--- config.mk ---
export PLATFORM = asap7
export DESIGN_NAME = unscrambler2
export DESIGN_NICKNAME = d
export VERILOG_FILES = /design/src/rtl/unscrambler2_pkg.sv /design/src/rtl/unscrambler2_log.sv /design/src/rtl/unscrambler2.sv
export SDC_FILE = /design/constraint.sdc
export NUM_CORES = 1
export LEC_CHECK = 0
export BUFFER_PORTS_ARGS = -buffer_cell BUFx4_ASAP7_75t_R
export CORE_MARGIN = 1.2
export CORE_UTILIZATION = 56
export CORNER = TC
export CTS_CLUSTER_SIZE = 20
export DETAILED_ROUTE_END_ITERATION = 6
export PLACE_DENSITY = 0.82
export SYNTH_ARGS = -nofsm -noshare
export SYNTH_HDL_FRONTEND = slang
export SYNTH_SLANG_ARGS = --single-unit
export TNS_END_PERCENT = 100
--- constraint.sdc ---
# times in ps, capacitances in fF
create_clock -name clk -period 285 [get_ports clk]
set_input_delay 28.5 -clock clk [delete_from_list [all_inputs] [get_ports clk]]
set_output_delay 28.5 -clock clk [all_outputs]
set_load 2 [all_outputs]
--- src/rtl/unscrambler2_pkg.sv ---
// rtl/unscrambler2_pkg.sv - shared widths and FSM encoding for the swap unscrambler
package unscrambler2_pkg;

   localparam int ADDR_W_DEF = 5;
   localparam int DATA_W_DEF = 8;

   typedef enum logic [2:0] {
      IDLE = 3'd0,
      LD_I = 3'd1,
      WR_I = 3'd2,
      WR_J = 3'd3,
      FIN  = 3'd4
   } state_t;

endpackage

--- src/rtl/unscrambler2_log.sv ---
// rtl/unscrambler2_log.sv - LIFO of swap partner indices, one entry per forward swap step
module unscrambler2_log
   import unscrambler2_pkg::*;
#(
   parameter int ADDR_W = ADDR_W_DEF,
   parameter int DEPTH  = 2**ADDR_W_DEF
) (
   input  logic              clk,
   input  logic              rst_n,
   input  logic              clr,
   input  logic              wr,
   input  logic [ADDR_W-1:0] wr_j,
   input  logic              pop,
   input  logic [ADDR_W-1:0] rd_idx,
   output logic [ADDR_W-1:0] rd_j,
   output logic [ADDR_W:0]   count,
   output logic              ovf
);

   localparam logic [ADDR_W:0] FULL = (ADDR_W+1)'(DEPTH);

   logic [ADDR_W-1:0] mem [DEPTH];
   logic              full;
   logic              push;

   assign full = (count == FULL);
   assign push = wr && !clr && !full;

   // Entry contents need no reset; count alone decides what is valid.
   always_ff @(posedge clk) begin
      if (push) begin
         mem[count[ADDR_W-1:0]] <= wr_j;
      end
   end

   always_ff @(posedge clk or negedge rst_n) begin
      if (!rst_n) begin
         count <= '0;
         ovf   <= 1'b0;
      end else if (clr) begin
         count <= '0;
         ovf   <= 1'b0;
      end else if (wr) begin
         if (full) begin
            ovf <= 1'b1;
         end else begin
            count <= count + (ADDR_W+1)'(1);
         end
      end else if (pop && (count != '0)) begin
         count <= count - (ADDR_W+1)'(1);
      end
   end

   assign rd_j = mem[rd_idx];

endmodule

--- src/rtl/unscrambler2.sv ---
// rtl/unscrambler2.sv - replays logged swaps in reverse against the shared regfile
module unscrambler2
   import unscrambler2_pkg::*;
#(
   parameter int ADDR_W = ADDR_W_DEF,
   parameter int DATA_W = DATA_W_DEF,
   parameter int DEPTH  = 2**ADDR_W_DEF
) (
   input  logic              clk,
   input  logic              rst_n,
   input  logic              log_clr,
   input  logic              log_wr,
   input  logic [ADDR_W-1:0] log_j,
   input  logic              start,
   output logic              busy,
   output logic              done,
   output logic [ADDR_W:0]   count,
   output logic              ovf,
   output logic [ADDR_W-1:0] rf_r_addr,
   input  logic [DATA_W-1:0] rf_dout,
   output logic [ADDR_W-1:0] rf_w_addr,
   output logic [DATA_W-1:0] rf_din,
   output logic              rf_wr_en
);

   state_t            state;
   state_t            state_nxt;
   logic [ADDR_W-1:0] k;
   logic [ADDR_W-1:0] jr;
   logic [ADDR_W-1:0] log_rd_j;
   logic [DATA_W-1:0] temp;
   logic              idle;
   logic              count_zero;

   assign idle       = (state == IDLE);
   assign count_zero = (count == '0);

   // Log edits are only legal while idle; pops track the second write of each swap.
   unscrambler2_log #(
      .ADDR_W (ADDR_W),
      .DEPTH  (DEPTH)
   ) u_log (
      .clk    (clk),
      .rst_n  (rst_n),
      .clr    (log_clr && idle),
      .wr     (log_wr && idle),
      .wr_j   (log_j),
      .pop    (state == WR_J),
      .rd_idx (k),
      .rd_j   (log_rd_j),
      .count  (count),
      .ovf    (ovf)
   );

   always_ff @(posedge clk or negedge rst_n) begin
      if (!rst_n) begin
         state <= IDLE;
      end else begin
         state <= state_nxt;
      end
   end

   always_comb begin
      state_nxt = state;
      case (state)
         IDLE: begin
            if (start) begin
               state_nxt = count_zero ? FIN : LD_I;
            end
         end
         LD_I:    state_nxt = WR_I;
         WR_I:    state_nxt = WR_J;
         WR_J:    state_nxt = (k == '0) ? FIN : LD_I;
         FIN:     state_nxt = IDLE;
         default: state_nxt = IDLE;
      endcase
   end

   // k walks the log from newest to oldest; jr and temp hold one swap in flight.
   always_ff @(posedge clk or negedge rst_n) begin
      if (!rst_n) begin
         k    <= '0;
         jr   <= '0;
         temp <= '0;
      end else begin
         case (state)
            IDLE: begin
               if (start && !count_zero) begin
                  k <= ADDR_W'(count - (ADDR_W+1)'(1));
               end
            end
            LD_I: begin
               temp <= rf_dout;
               jr   <= log_rd_j;
            end
            WR_J: begin
               if (k != '0) begin
                  k <= k - ADDR_W'(1);
               end
            end
            default: ;
         endcase
      end
   end

   always_comb begin
      busy      = 1'b0;
      done      = 1'b0;
      rf_r_addr = '0;
      rf_w_addr = '0;
      rf_din    = '0;
      rf_wr_en  = 1'b0;
      case (state)
         LD_I: begin
            busy      = 1'b1;
            rf_r_addr = k;
         end
         WR_I: begin
            busy      = 1'b1;
            rf_r_addr = jr;
            rf_w_addr = k;
            rf_din    = rf_dout;
            rf_wr_en  = 1'b1;
         end
         WR_J: begin
            busy      = 1'b1;
            rf_w_addr = jr;
            rf_din    = temp;
            rf_wr_en  = 1'b1;
         end
         FIN: begin
            done = 1'b1;
         end
         default: ;
      endcase
   end

endmodule

After elaboration in Yosys (flattened, before gate mapping)

Memories as Yosys holds them, arrays and structs flattened. A register that Yosys moved wholly into a read port is not among the register bits.
Cells that the tools add are included.

Add/subtract/negate cells: 3
Multipliers: 0
Div/mod/pow operators: 0
$lt $le $gt $ge: 0
Eq/ne operators: 9
Shifts and indexed selects: 0
Multiplexer cells: 22
Bitwise operators: 0
Reduce and logical (&&, ||, !) cells: 24

Operator list:

| kind                                                                  | number |
|---|---|
| 5-bit one-hot mux with 2 select lines                                 | 3 |
| 6-bit 2-to-1 mux                                                      | 4 |
| 8-bit one-hot mux with 2 select lines                                 | 1 |
| 3-bit one-hot mux with 4 select lines                                 | 1 |
| 5-bit 2-to-1 mux                                                      | 2 |
| 3-bit 2-to-1 mux                                                      | 3 |
| 1-bit 2-to-1 mux                                                      | 8 |
| 6-bit by 1-bit adder with 6-bit output, second input constant         | 1 |
| 3-bit by 2-bit equality test with 1-bit output, second input constant | 2 |
| 6-bit equality test, second input constant                            | 1 |
| 1-bit logical AND                                                     | 6 |
| 6-bit zero test                                                       | 1 |
| 2-bit nonzero test                                                    | 3 |
| 6-bit nonzero test                                                    | 1 |
| 6-bit by 1-bit subtractor with 6-bit output, second input constant    | 1 |
| 5-bit zero test                                                       | 1 |
| 5-bit nonzero test                                                    | 1 |
| 5-bit by 1-bit subtractor with 5-bit output, second input constant    | 1 |
| 1-bit zero test                                                       | 4 |
| 2-bit != test, second input constant                                  | 2 |
| 2-bit AND reduction                                                   | 2 |
| 3-bit by 1-bit equality test with 1-bit output, second input constant | 1 |
| 3-bit equality test, second input constant                            | 1 |
| 3-bit zero test                                                       | 1 |
| 6 further kinds                                                       | 6 |

Flip-flop bits (word level): 23
Latch bits: 0
RAM bits: 160
Bits in read-only memories: 0
Input port bits: 18
Output and inout bits: 28
Logic and storage cells: 64
Memories: 1

Memories:

| name      | depth | width | read ports | clocked after memory_dff | wr ports | line                   | source |
|---|---|---|---|---|---|---|---|
| u_log.mem | 32    | 5     | 1          | 1                        | 1        | unscrambler2_log.sv:22 | `logic [ADDR_W-1:0] mem [DEPTH];` |

Longest topological paths before layout

Gate-level depths: netlist of run 1.

Depth in word-level cells: 7
Mapped depth: 8
Mapped depth without buffers: 5

By module

From an unflattened synthesis of run 1, not the netlist that was laid out.

Cell total of the unflattened synthesis: 1077
Area, all modules: 140.580 um^2

Modules (own cells, without submodules):

| module           | instances | cells each | area an instance (um^2) | seq. area each (um^2) |
|---|---|---|---|---|
| unscrambler2_log | 1         | 916        | 118.987                 | 49.310 |
| unscrambler2     | 1         | 161        | 21.593                  | 7.961 |

Least setup slack after synthesis of run 1

Ideal clock, no wire load.

Kind: register -> register
Start point: reg state[1]
End point: mem u_log.mem[3][4] in the netlist's numbering
Library setup time: 18.0 ps
Arrival: 267.4 ps
Required time: 267.0 ps
Path slack: -0.4 ps
Stages on the path, launching flop included: 9
Path buffers: 3
Period minus slack after synthesis: 285.4 ps
Path through: DFFASRHQNx1 BUFx6f AND4x2 NAND2x1 BUFx6f OR5x1 BUFx6f NAND2x1 OA21x2

Word-level cells in the longest chain between the ends: 7
Elaborated cells on any way between the ends: 8
Classes of those cells: 2 x mux; 6 x reduce/logical

RTL lines:

| item                                       | line                   | source |
|---|---|---|
| start: declaration                         | unscrambler2.sv:26     | `state_t state;` |
| start signal: assignment                   | unscrambler2.sv:59     | `state <= state_nxt;` |
| 3-bit zero test (*)                        | unscrambler2.sv:35     | `assign idle = (state == IDLE);` |
| 1-bit logical AND                          | unscrambler2.sv:45     | `.clr (log_clr && idle),` |
| 1-bit zero test                            | unscrambler2_log.sv:27 | `assign push = wr && !clr && !full;` |
| 1-bit logical AND (*) (2 in a row)         | unscrambler2_log.sv:27 |  |
| 1-bit 2-to-1 mux (*)                       | unscrambler2_log.sv:31 | `if (push) begin` |
| 1-bit 2-to-1 mux (implied by the code) (*) | unscrambler2_log.sv:32 | `mem[count[ADDR_W-1:0]] <= wr_j;` |
| end: declaration                           | unscrambler2_log.sv:22 |  |

Mark *: on every way between the ends. The rest lies on a longest branch, timed or not.

Final worst setup path of run 1

Start point: reg state[2]
End point: mem u_log.mem[17][2] in the netlist's numbering

The elaborated chain is that of the path after synthesis.

==> results of run 1 <==
## worst min-delay path: stages
cell and delay, ps:
BUFx2 15, BUFx4 24, BUFx2 18, AO21x1 20
## how the worst max path moves through the flow
stage / end / slack (ps) / cells after the start
after floorplan: u_log.mem[26][0] / 2 / 6
after global placement: u_log.mem[14][0] / -13 / 6
after detailed placement: u_log.mem[14][0] / -16 / 6
after CTS: rf_din[3] / -20 / 6
after global routing: u_log.mem[17][2] / -36 / 8
final: u_log.mem[17][2] / -31 / 8
## repair_timing
item	in CTS	in global routing
setup buffers	24	15
hold buffers	25	3
gates resized for setup	98	54
pin swaps	46	35
cloned	9	7
endpoints found under the hold margin	46	22
endpoints found under the setup margin	114	189
## through the flow
step / power, mW / instances / setup TNS (ps)
after CTS: 4.36 / 1387 / -957
after global placement: 3.45 / 1298 / -295
after global routing: 4.63 / 1409 / -3362
after floorplan: 3.04 / 1136 / 0
final: 4.52 / 1409 / -2683
after detailed placement: 3.47 / 1298 / -484
## power by group through the flow
| stage | Clock, mW | Combinational [mW] | Sequential (mW) |
|---|---|---|---|
| after detailed placement | 0 | 2.03 | 1.44 |
| after global routing | 0.710 | 2.49 | 1.43 |
| after CTS | 0.685 | 2.27 | 1.41 |
| after floorplan | 0 | 1.64 | 1.41 |
| final | 0.687 | 2.41 | 1.42 |
| after global placement | 0 | 2.01 | 1.44 |
## layout make-up
type	instances	share of cell area (%)
Tie cell	28	0.709
Clock buffer	18	2.20
Sequential cell	188	33.2
Multi-Input combinational cell	733	43.0
Timing Repair Buffer	216	14.6
Tap cell	116	1.96
Inverter	96	2.53
Clock inverter	14	1.86
## cells in the mapped netlist (5+ instances only)
master,number
OR2x2,6
OA21x2,128
AO32x1,9
OA211x2,91
OR5x1,6
BUFx2,58
DFFASRHQNx1,28
DFFHQNx1,160
BUFx3,29
OAI21x1,5
OA33x2,10
AO21x1,60
NAND2x1,241
AO22x1,5
NOR2x1,40
AND4x1,9
AO33x2,8
AND2x2,20
BUFx6f,7
AND3x1,28
OR4x1,14
OR3x1,29
INVx1,93
## state kept, by name, indices dropped and copies added (netlist names)
signal / flops
temp: 8
u_log.mem: 160
u_log.ovf: 1
state: 3
jr: 5
u_log.count: 6
k: 5
## layer usage
layer | global-route usage [%] | wire (um)
M4 | 2.16 | 426
M2 | 26.3 | 1140
M6 | 0 | 0
M7 | 0 | 0
M5 | 1.62 | 51
M3 | 24.6 | 1750
## kinds of logic after synthesis
group / after synthesis / share of synthesized area [%]
and+or+nand+nor: 400 / 25.6
AOI/OAI and AO/OA: 326 / 24.9
buffers and inverters: 191 / 8.60
DFF: 188 / 40.6
xor gates and xnor gates: 3 / 0.341
other: 1 / 0.0310
==> results.md, run 1 <==
- Final setup violation count: ~170
- Vias/cell: 7.70
- Nets: between 1,000 and 1,500
- Reg2reg end: u_log.mem[17][2]
- Final Hold Viols: 0
- DPL Wire Length: 2100 um
- Chip height: 18.3 um
- First-pass GRT wire length: 4980 um
- CP arrival: 396 ps
- Top Ports: 46
- CP max stage cell: DFFASRHQNx1
- Sequential power share: 31.4%
- RSZ-0062 raised after global routing: true
- Synth Cell Area: 141 um^2
- Flop and latch count out of synthesis: 188
- Hold Path End: temp[1]
- Worst Reg-to-Reg Cells: 8
- FILL cells: 1,069
- Critical path startpoint category: flop
- Syn Area/Cell: 0.127 um^2
- Slew Viols, Final: 0
- Port bufs: 45
- Critical path launch point: state[2]
- Ant diodes: 0
- Most used cell, CP: AND4x2
- DR vias: 10,900
- Worst hold slack: 1.68 ps
- Dominant synthesized flop cell: DFFHQNx1
- DRC viols: 0
- Final worst slack: -30.8 ps
- Status: complete, but fails checks
- Hold Startpoint: rf_dout[1]
- Most common cell after layout, fill and taps aside: NAND2x1
- Post-layout util: 69.7%
- Post-DRT Antenna Nets: 0
- Top delay family on crit path: simple AND/OR/NAND/NOR gates
- Sw power: 1.64 mW
- Final GP Congestion: between 0.5 and 0.6
- Max clock buf depth: 2
- Pre-CTS worst setup slack: -16.5 ps
- Reg clk slew, reported paths: 24 ps
- Ys Warns: 1
- Worst rel slew slack: 58.6%
- R2r setup slk: -31 ps
- Worst-Skew Late Latency: around 89 ps
- Share of cells above drive strength 1: 44.1%
- Die area: 334 um^2
- Worst endpoint required time: about 370 ps
- Synth-to-layout area growth: 22.4%
- CTS tree: built
- Leading cell types in the layout, fill and taps excluded: 227 x NAND2x1, 160 x DFFHQNx1, 128 x OA21x2
- PwrDens: 26,100 nW/um^2
- Fmax: 3170 MHz
- Flip-flop and latch area: 57.3 um^2
- Worst Tran Pin Value: around 130 ps
- Period minus WS final: 316 ps
- Hold path depth: 4
- Leakage: 171 nW
- Worst Setup End Kind: flop
- Worst R2R Start: state[2]
- Clock share of power: between 10% and 20%
- CTS sink cnt: 188
- Worst Path Buf+Inv: 3
- CP max FO: 5
- Distinct cells, synth: 39
- Period utilization: 111%
- DRT iter0 DRCs: 328
- Post-synthesis async set-or-reset flop share: 14.9%
- Crit path kind: flop to flop
- Pint: ~2.9 mW
- Synth area leaders: DFFHQNx1 33%, NAND2x1 15%, OA21x2 9.3%, DFFASRHQNx1 7.5%, OA211x2 7.5%
- Grt ovf: 0
- CTS Buf Count: 17
- Clock skew: 8.72 ps
- Vias in the first global route: 9,476
- Yosys top cell by area: DFFHQNx1
- Die width: 18.3 um
- CORE AREA: roughly 250 um^2
- Routed len/inst: ~2.4 um
- Switching Share: 36.3%
- CTS root buf: BUFx4
- Synth top area share: 33.1%
- Multi-input logic area: 74.3 um^2
- Part of the Yosys area used for sequential elements: between 40% and 50%
- Min-delay worst type: input pin to flop
- CP cell instances: BUFx3 -> AND4x2 -> BUFx6f -> AND4x2 -> AND4x2 -> BUFx6f -> NOR2x1 -> AO21x1
- Logic pwr share: between 50% and 60%
- Row count: slightly below 60
- Largest net degree at the start of global routing: 38
- Post-synthesis cell count: 1,109
- Design Area, Final: 173 um^2
- CTS H-Tree Depth: 4
- Max_cap viols: 0
- Largest stage delay on the critical path: 66 ps
- Routed WL: 3370 um
- Initial Util: 57.0%
- DR pass1 iterations: 5
- Placed Instance Area: 153 um^2
- Failing checks: setup timing
- Total GRT Usage: 11.3%
- Maximum VDD drop: between 0.015 and 0.02 V
Power figures use the tool's default switching activity.
==> run 2: changes to the inputs <==
--- a/config.mk
+++ b/config.mk
@@ -6,12 +6,15 @@
 export NUM_CORES = 1
 export LEC_CHECK = 0
 export BUFFER_PORTS_ARGS = -buffer_cell BUFx4_ASAP7_75t_R
+export CELL_PAD_IN_SITES_DETAIL_PLACEMENT = 1
+export CELL_PAD_IN_SITES_GLOBAL_PLACEMENT = 1
 export CORE_MARGIN = 1.2
-export CORE_UTILIZATION = 56
+export CORE_UTILIZATION = 46
 export CORNER = TC
+export CTS_BUF_LIST = BUFx8_ASAP7_75t_R
 export CTS_CLUSTER_SIZE = 20
 export DETAILED_ROUTE_END_ITERATION = 6
-export PLACE_DENSITY = 0.82
+export PLACE_DENSITY = 0.84
 export SYNTH_ARGS = -nofsm -noshare
 export SYNTH_HDL_FRONTEND = slang
 export SYNTH_SLANG_ARGS = --single-unit
==> run 2 against run 1 <==
The flow still finishes with violations (setup timing). Combinational power is 2% lower. Hold slack better by 3.1 ps. Clock-buffer cell count did not move. Non-clock buffer count fell by 32. Fmax grew 2.7%. Clock power fell by 19%. Global-route usage decreased by 0.91 points. Sequential power hardly changed. Core utilization down 14 points. Worst setup slack better by 8.4 ps. Sequential share of layout area grew 0.99 points. Power decreased by 4.0%. Critical path type unchanged. Highest routed layer unchanged.
==> results.md, run 2 (synthesis gave the netlist of run 1 again) <==
- Crit path kind: flop to flop
- Worst endpoint required time: 344 ps (-21 ps)
- Clock share of power: 12.9% (-2.3 points)
- Initial Util: 46.8% (-10 points)
- DR vias: 10,800 (-0.49%)
- Largest net degree at the start of global routing: 45 (+18%)
- Routed len/inst: 2.61 um (+9.0%)
- Logic pwr share: 54.5% (+1.1 points)
- M4 Use GR: 2.27% (+0.11 points)
- Grt ovf: 0 (unchanged)
- Reg clk slew, reported paths: 23 ps (about the same)
- Placed Instance Area: 154 um^2 (+0.48%)
- Max_cap viols: 0 (unchanged)
- Period utilization: 108% (-2.9 points)
- Period minus WS final: 307 ps (-8.38 ps)
- M2 WL: 1330 um (+16%)
- CTS root buf: BUFx8
- Pint: 2.74 mW (-4.8%)
- Port bufs: 45 (unchanged)
- Pre-CTS worst setup slack: -15.9 ps (+0.621 ps)
- Post-DRT Antenna Nets: 0 (unchanged)
- Slew Viols, Final: 0 (unchanged)
- Max reg flops: 160 (unchanged)
- Worst-Skew Late Latency: 68 ps (-21 ps)
- Critical path startpoint category: flop
- DRT iter0 DRCs: 267 (-19%)
- Maximum VDD drop: 0.00650 V (-59%)
- Worst Setup End Kind: flop
- Leakage: 163 nW (-4.4%)
- Min-delay worst type: input pin to flop
- RSZ-0062 raised after global routing: true
- Ant diodes: 0 (unchanged)
- DPL Wire Length: 2300 um (+9.4%)
- Sequential power share: 32.6% (+1.2 points)
- Leading cell types in the layout, fill and taps excluded: 226 x NAND2x1, 160 x DFFHQNx1, 128 x OA21x2
- Final worst slack: -22.4 ps (+8.38 ps)
- CTS H-Tree Depth: 4 (unchanged)
- CTS sink cnt: 188 (unchanged)
- Die width: 19.9 um (+9.0%)
- PwrDens: 25,900 nW/um^2 (-1.1%)
- Final Hold Viols: 0 (unchanged)
- Synth-to-layout area growth: 18.8%
- Vias in the first global route: 9,921 (+4.7%)
- Grt M3 use: 23.1% (-1.4 points)
- Worst rel slew slack: 60.4% (+1.8 points)
- Top Ports: 46 (unchanged)
- Vias/cell: 7.78 (+1.0%)
- CTS Buf Count: 17 (unchanged)
- Final Total Pwr: 4.34 mW (-4.0%)
- Max clock buf depth: 2 (unchanged)
- Final GP Congestion: 0.580 (-1.0%)
- Chip height: 19.9 um (+9.0%)
- Routed wl M4: 328 um (-23%)
- CP max FO: 10 (+5)
- Nets: 1,265 (-2.5%)
- CORE AREA: 301 um^2 (+22%)
- Failing checks: setup timing
- Most common cell after layout, fill and taps aside: NAND2x1
- Status: complete, but fails checks
- Switching Share: 36.9% (+0.56 points)
- M2 Use GR: 23.0% (-3.4 points)
- DRC viols: 0 (unchanged)
- CTS tree: built
- First-pass GRT wire length: 5210 um (+4.7%)
- Share of cells above drive strength 1: 42.1% (-1.9 points)
- Sw power: 1.60 mW (-2.5%)
- CP arrival: 366 ps (-29 ps)
- Worst hold slack: 4.82 ps (+3.15 ps)
- Most used routing layer: M3
- Design Area, Final: 168 um^2 (-2.9%)
- Fmax: 3250 MHz (+2.7%)
- Die area: 397 um^2 (+19%)
- WL M3: 1880 um (+7.4%)
- Final setup violation count: 158 (-8.7%)
- Row count: 64 (+10%)
- Routed WL: 3620 um (+7.3%)
- DR pass1 iterations: 4 (-1)
- Total GRT Usage: 10.4% (-0.91 points)
- Clock skew: 6.89 ps (-1.83 ps)
- Worst Tran Pin Value: 127 ps (-5.82 ps)
-- run 2: changes by cell type in the layout (fill, tap and decap cells not counted), moves of 4 or more --
cell    before  now
BUFx4f       9   13
BUFx2       31   12
BUFx3       66   60
BUFx10      16    1
BUFx6f      70   56
BUFx8        0   18
-- run 2: area by class of cell --
class / instances / area, um^2
Multi-Input combinational cell: 732 / 73.8
Clock inverter: 14 / 2.03
Inverter: 96 / 4.36
Tie cell: 28 / 1.22
Fill cell: 2038 / 134
Sequential cell: 188 / 57.3
Clock buffer: 18 / 3.15
Timing Repair Buffer: 184 / 22.1
Tap cell: 128 / 3.73
-- run 2: metrics by stage --
stage	utilization, %	cells	TNS, ps
3_5_place_dp	51.0	1309	-762
2_1_floorplan	-	1136	0
3_3_place_gp	51.0	1309	-487
5_1_grt	55.6	1388	-2473
4_1_cts	54.1	1363	-588
6_report	55.6	1388	-1428
-- run 2: worst paths after layout --
check | startpoint | to | slack (ps) | cells past startpoint
min in group asynchronous | rst_n | temp[7] | 12 | 3
min | rf_dout[7] | temp[7] | 5 | 3
max reg2reg | k[1] | jr[3] | -22 | 7
min reg2reg | u_log.mem[6][3] | u_log.mem[6][3] | 65 | 2
max in group asynchronous | rst_n | state[1] | 236 | 3
max | k[1] | jr[3] | -22 | 7
-- run 2: per-layer routing --
metal	up-vias	part of all wire [%]
M1	4028	-
M6	0	0
M4	65	9.1
M7	-	0
M2	6117	37
M5	0	2.2
M3	588	52
-- run 2: power by group through the flow --
| stage | Combinational [mW] | Clock [mW] | Sequential, mW |
|---|---|---|---|
| after detailed placement | 2.05 | 0 | 1.45 |
| after floorplan | 1.64 | 0 | 1.41 |
| after global routing | 2.44 | 0.582 | 1.43 |
| after CTS | 2.19 | 0.560 | 1.41 |
| final | 2.36 | 0.558 | 1.42 |
| after global placement | 2.03 | 0 | 1.44 |
-- run 2: critical path, stage by stage, from the launching register on --
cell and delay [ps]:
DFFASRHQNx1 68, BUFx6f 30, BUFx12f 28, NAND2x1 8, OA211x2 36, OR3x1 33
AO33x2 48, AO221x1 34
-- run 2: what timing repair did --
action | CTS | global route
hold buffers | 12 | 0
gates cloned | 5 | 11
hold endpoints to repair | 38 | 0
setup buffers | 6 | 15
pin swaps | 49 | 22
resized for setup | 65 | 52
endpoints found under the setup margin | 137 | 167
==> run 3: changes to the inputs <==
--- a/config.mk
+++ b/config.mk
@@ -6,6 +6,7 @@
 export NUM_CORES = 1
 export LEC_CHECK = 0
 export BUFFER_PORTS_ARGS = -buffer_cell BUFx4_ASAP7_75t_R
+export CAP_MARGIN = 20
 export CELL_PAD_IN_SITES_DETAIL_PLACEMENT = 1
 export CELL_PAD_IN_SITES_GLOBAL_PLACEMENT = 1
 export CORE_MARGIN = 1.2
@@ -17,5 +18,7 @@
 export PLACE_DENSITY = 0.84
 export SYNTH_ARGS = -nofsm -noshare
 export SYNTH_HDL_FRONTEND = slang
+export SYNTH_HIERARCHICAL = 1
+export SYNTH_MINIMUM_KEEP_SIZE = 0
 export SYNTH_SLANG_ARGS = --single-unit
 export TNS_END_PERCENT = 100
==> run 3 against run 2 <==
The flow still finishes with violations (setup timing). Core utilization grew 3.2 points. Hold slack lost 0.27 ps. Via count grew 7.0%. Critical path depth grew 1. Clock skew shrank 0.96 ps. Sequential share of layout area shrank 1.8 points. Design area grew 5.5%. Final cell count grew 1.7%. Critical endpoint unchanged. Largest power group unchanged.
==> results.md, run 3 <==
- Hold Path End: temp[7]
- DR pass1 iterations: 4 (unchanged)
- Max Used Layer: M6
- Post-DRT Antenna Nets: 0 (unchanged)
- CP arrival: 391 ps (+25 ps)
- DR vias: 11,600 (+7.0%)
- Port bufs: 45 (unchanged)
- Routed len/inst: 3.10 um (+19%)
- Total GRT Usage: 10.6% (+0.15 points)
- Maximum VDD drop: 0.00660 V (+1.5%)
- CP max FO: 29 (+19)
- Syn Area/Cell: 0.131 um^2 (+2.6%)
- DPL Wire Length: 2280 um (-0.95%)
- DRT iter0 DRCs: 322 (+21%)
- Post-synthesis cell count: 1,077 (-2.9%)
- Ant diodes: 0 (unchanged)
- Largest net degree at the start of global routing: 39 (-13%)
- CTS root buf: BUFx8
- PwrDens: 21,400 nW/um^2 (-17%)
- Largest stage delay on the critical path: 75 ps (+7 ps)
- Synth Cell Area: 141 um^2 (-0.40%)
- Die width: 19.9 um (-0.18%)
- RSZ-0062 raised after global routing: true
- Failing checks: setup timing
- Top post-synthesis cells by count: 244 x NAND2x1, 160 x DFFHQNx1, 105 x OA21x2
- Leakage: 179 nW (+9.8%)
- Min-delay worst type: input pin to flop
- Worst-Skew Late Latency: 68 ps (about the same)
- CORE AREA: 300 um^2 (-0.31%)
- Worst R2R Start: k[1]
- Distinct cells, synth: 44 (+13%)
- Vias/cell: 8.19 (+5.3%)
- Max clock buf depth: 2 (unchanged)
- Routed wl M4: 410 um (+25%)
- First-pass GRT wire length: 5320 um (+2.1%)
- Worst Setup End Kind: flop
- Worst Reg-to-Reg Cells: 8 (+1)
- Max_cap viols: 0 (unchanged)
- Nets: 1,289 (+1.9%)
- Routed WL: 4370 um (+21%)
- DRC viols: 0 (unchanged)
- Slew Viols, Final: 0 (unchanged)
- CTS H-Tree Depth: 4 (unchanged)
- Initial Util: 46.8% (about the same)
- Grt ovf: 0 (unchanged)
- CTS sink cnt: 188 (unchanged)
- Part of the Yosys area used for sequential elements: 40.7% (+0.16 points)
- Final worst slack: -44.7 ps (-22.3 ps)
- Final GP Congestion: 0.576 (-0.60%)
- Share of cells above drive strength 1: 44.0% (+1.9 points)
- Yosys top cell by area: DFFHQNx1
- Leading cell types in the layout, fill and taps excluded: 199 x NAND2x1, 160 x DFFHQNx1, 105 x OA21x2
- Setup_tns: -4455 ps (-3027 ps)
- Hold Startpoint: rf_dout[7]
- Ys Warns: 33 (+32)
- Synth area leaders: DFFHQNx1 33%, NAND2x1 15%, OA21x2 7.6%, DFFASRHQNx1 7.6%, AO21x1 6.5%
- Most common cell in the netlist: NAND2x1
- CP cell instances: INVx3 -> BUFx10 -> NAND2x1 -> AO33x2 -> OA21x2 -> OR4x1 -> AND2x2 -> AO21x1
- Row count: 64 (unchanged)
- Synth top area share: 33.2% (+0.13 points)
- Final Hold Viols: 0 (unchanged)
- Hold path depth: 3 (unchanged)
- WL M3: 2360 um (+25%)
- Reg clk slew, reported paths: 24 ps (about the same)
- Final setup violation count: 197 (+25%)
- Vias in the first global route: 10,100 (+1.9%)
- Status: complete, but fails checks
- Worst rel slew slack: 54.5% (-5.9 points)
- Pre-CTS worst setup slack: -26.9 ps (-11.0 ps)
- Top Ports: 46 (unchanged)
- Flop and latch count out of synthesis: 188 (unchanged)
- Period utilization: 116% (+7.8 points)
- Critical path startpoint category: flop
- Worst endpoint required time: 347 ps (+3 ps)
- Synth-to-layout area growth: 25.8%
- Dominant synthesized flop cell: DFFHQNx1
- Period minus WS final: 330 ps (+22.3 ps)
- Final Total Pwr: 3.79 mW (-13%)
- Chip height: 19.9 um (-0.18%)
- Fmax: 3030 MHz (-6.8%)
- Post-synthesis async set-or-reset flop share: 14.9% (unchanged)
- CP max stage cell: DFFASRHQNx1
- CTS tree: built
- CTS Buf Count: 17 (unchanged)
- Reg2reg end: jr[3]
- R2r setup slk: -45 ps (-22 ps)
- Die area: 395 um^2 (-0.36%)
- Max reg flops: 160 (unchanged)
- Clock skew: 5.94 ps (-0.958 ps)
- M2 WL: 1460 um (+9.9%)
- Crit path kind: flop to flop
- Most common cell after layout, fill and taps aside: NAND2x1
- Worst Tran Pin Value: 146 ps (+18.8 ps)
-- run 3: cell count changes after synthesis, sizes merged, moves of 7 or more --
cell	before	now
AO21	63	104
INV	96	53
OA211	91	35
OR3	29	9
AO33	8	23
OA21	128	105
BUF	95	85
OA33	10	0
AND3	29	22
AND2	21	28
NOR2	40	90
-- run 3: logic make-up (layout without fill, tap and decap cells) --
kind of cell | count (synthesis) | in the layout | share of synthesized area [%]
other | 2 | 28 | 0.0622
adder cells (fa/ha/maj) | 1 | 1 | 0.145
buffers and inverters | 138 | 309 | 7.26
flip-flops | 188 | 188 | 40.7
AO/OA/AOI/OAI | 297 | 297 | 22.2
XOR/XNOR | 6 | 6 | 0.685
AND/OR/NAND/NOR | 445 | 454 | 28.9
-- run 3: per-stage QoR --
| step | instances | util [%] | hold WS [ps] | area (um^2) |
|---|---|---|---|---|
| after floorplan | 1103 | - | 7.34 | 143 |
| after global placement | 1312 | 52.0 | 43.6 | 156 |
| after detailed placement | 1312 | 52.0 | 44.4 | 156 |
| after CTS | 1370 | 55.8 | 3.35 | 168 |
| after global routing | 1411 | 58.9 | 1.22 | 177 |
| final | 1411 | 58.9 | 4.55 | 177 |
-- run 3: critical path, delay by kind of cell, from the launching register on --
family,cells,cell delay (ps)
AOI/OAI and AO/OA,3,92
DFF,1,75
buffers and inverters,2,62
and+or+nand+nor,3,75
-- run 3: timing repair --
item	CTS	global route
endpoints found under the hold margin	36	0
pin swaps	21	57
hold buffers	10	0
setup endpoints to repair	138	175
gates resized for setup	68	94
cloned	4	17
setup buffers	13	24
-- run 3: how the worst max path moves through the flow --
stage	slack (ps)	from	end	cells past startpoint
finish	-45	k[1]	jr[3]	8
global route	-49	k[0]	jr[4]	9
CTS	-26	k[1]	jr[0]	8
detailed placement	-27	k[1]	jr[2]	9
global placement	-24	k[1]	jr[2]	9
floorplan	-38	state[2]	u_log/mem[24][0]	9
-- run 3: routing by layer --
metal  global-route usage (%)  vias up
M6                          0        0
M5                       1.95        4
M2                       23.8     6532
M3                       23.2      849
M4                       1.94      128
M7                          0        -
M1                          -     4042
-- run 3: layout make-up --
class,count,area (um^2)
well taps,128,3.73
repair buffers,224,25.6
fillers,1965,124
clock buffers,17,2.97
clock inverters,15,3.97
flip-flops and latches,188,57.3
multi-input cells,758,79.3
tie cells,28,1.22
inverters,53,2.84
-- run 3: where the power goes --
group | internal, mW | switching (mW)
sequential | 0.908 | 0.0973
combinational | 1.08 | 1.09
clock | 0.248 | 0.360
total | 2.24 | 1.54
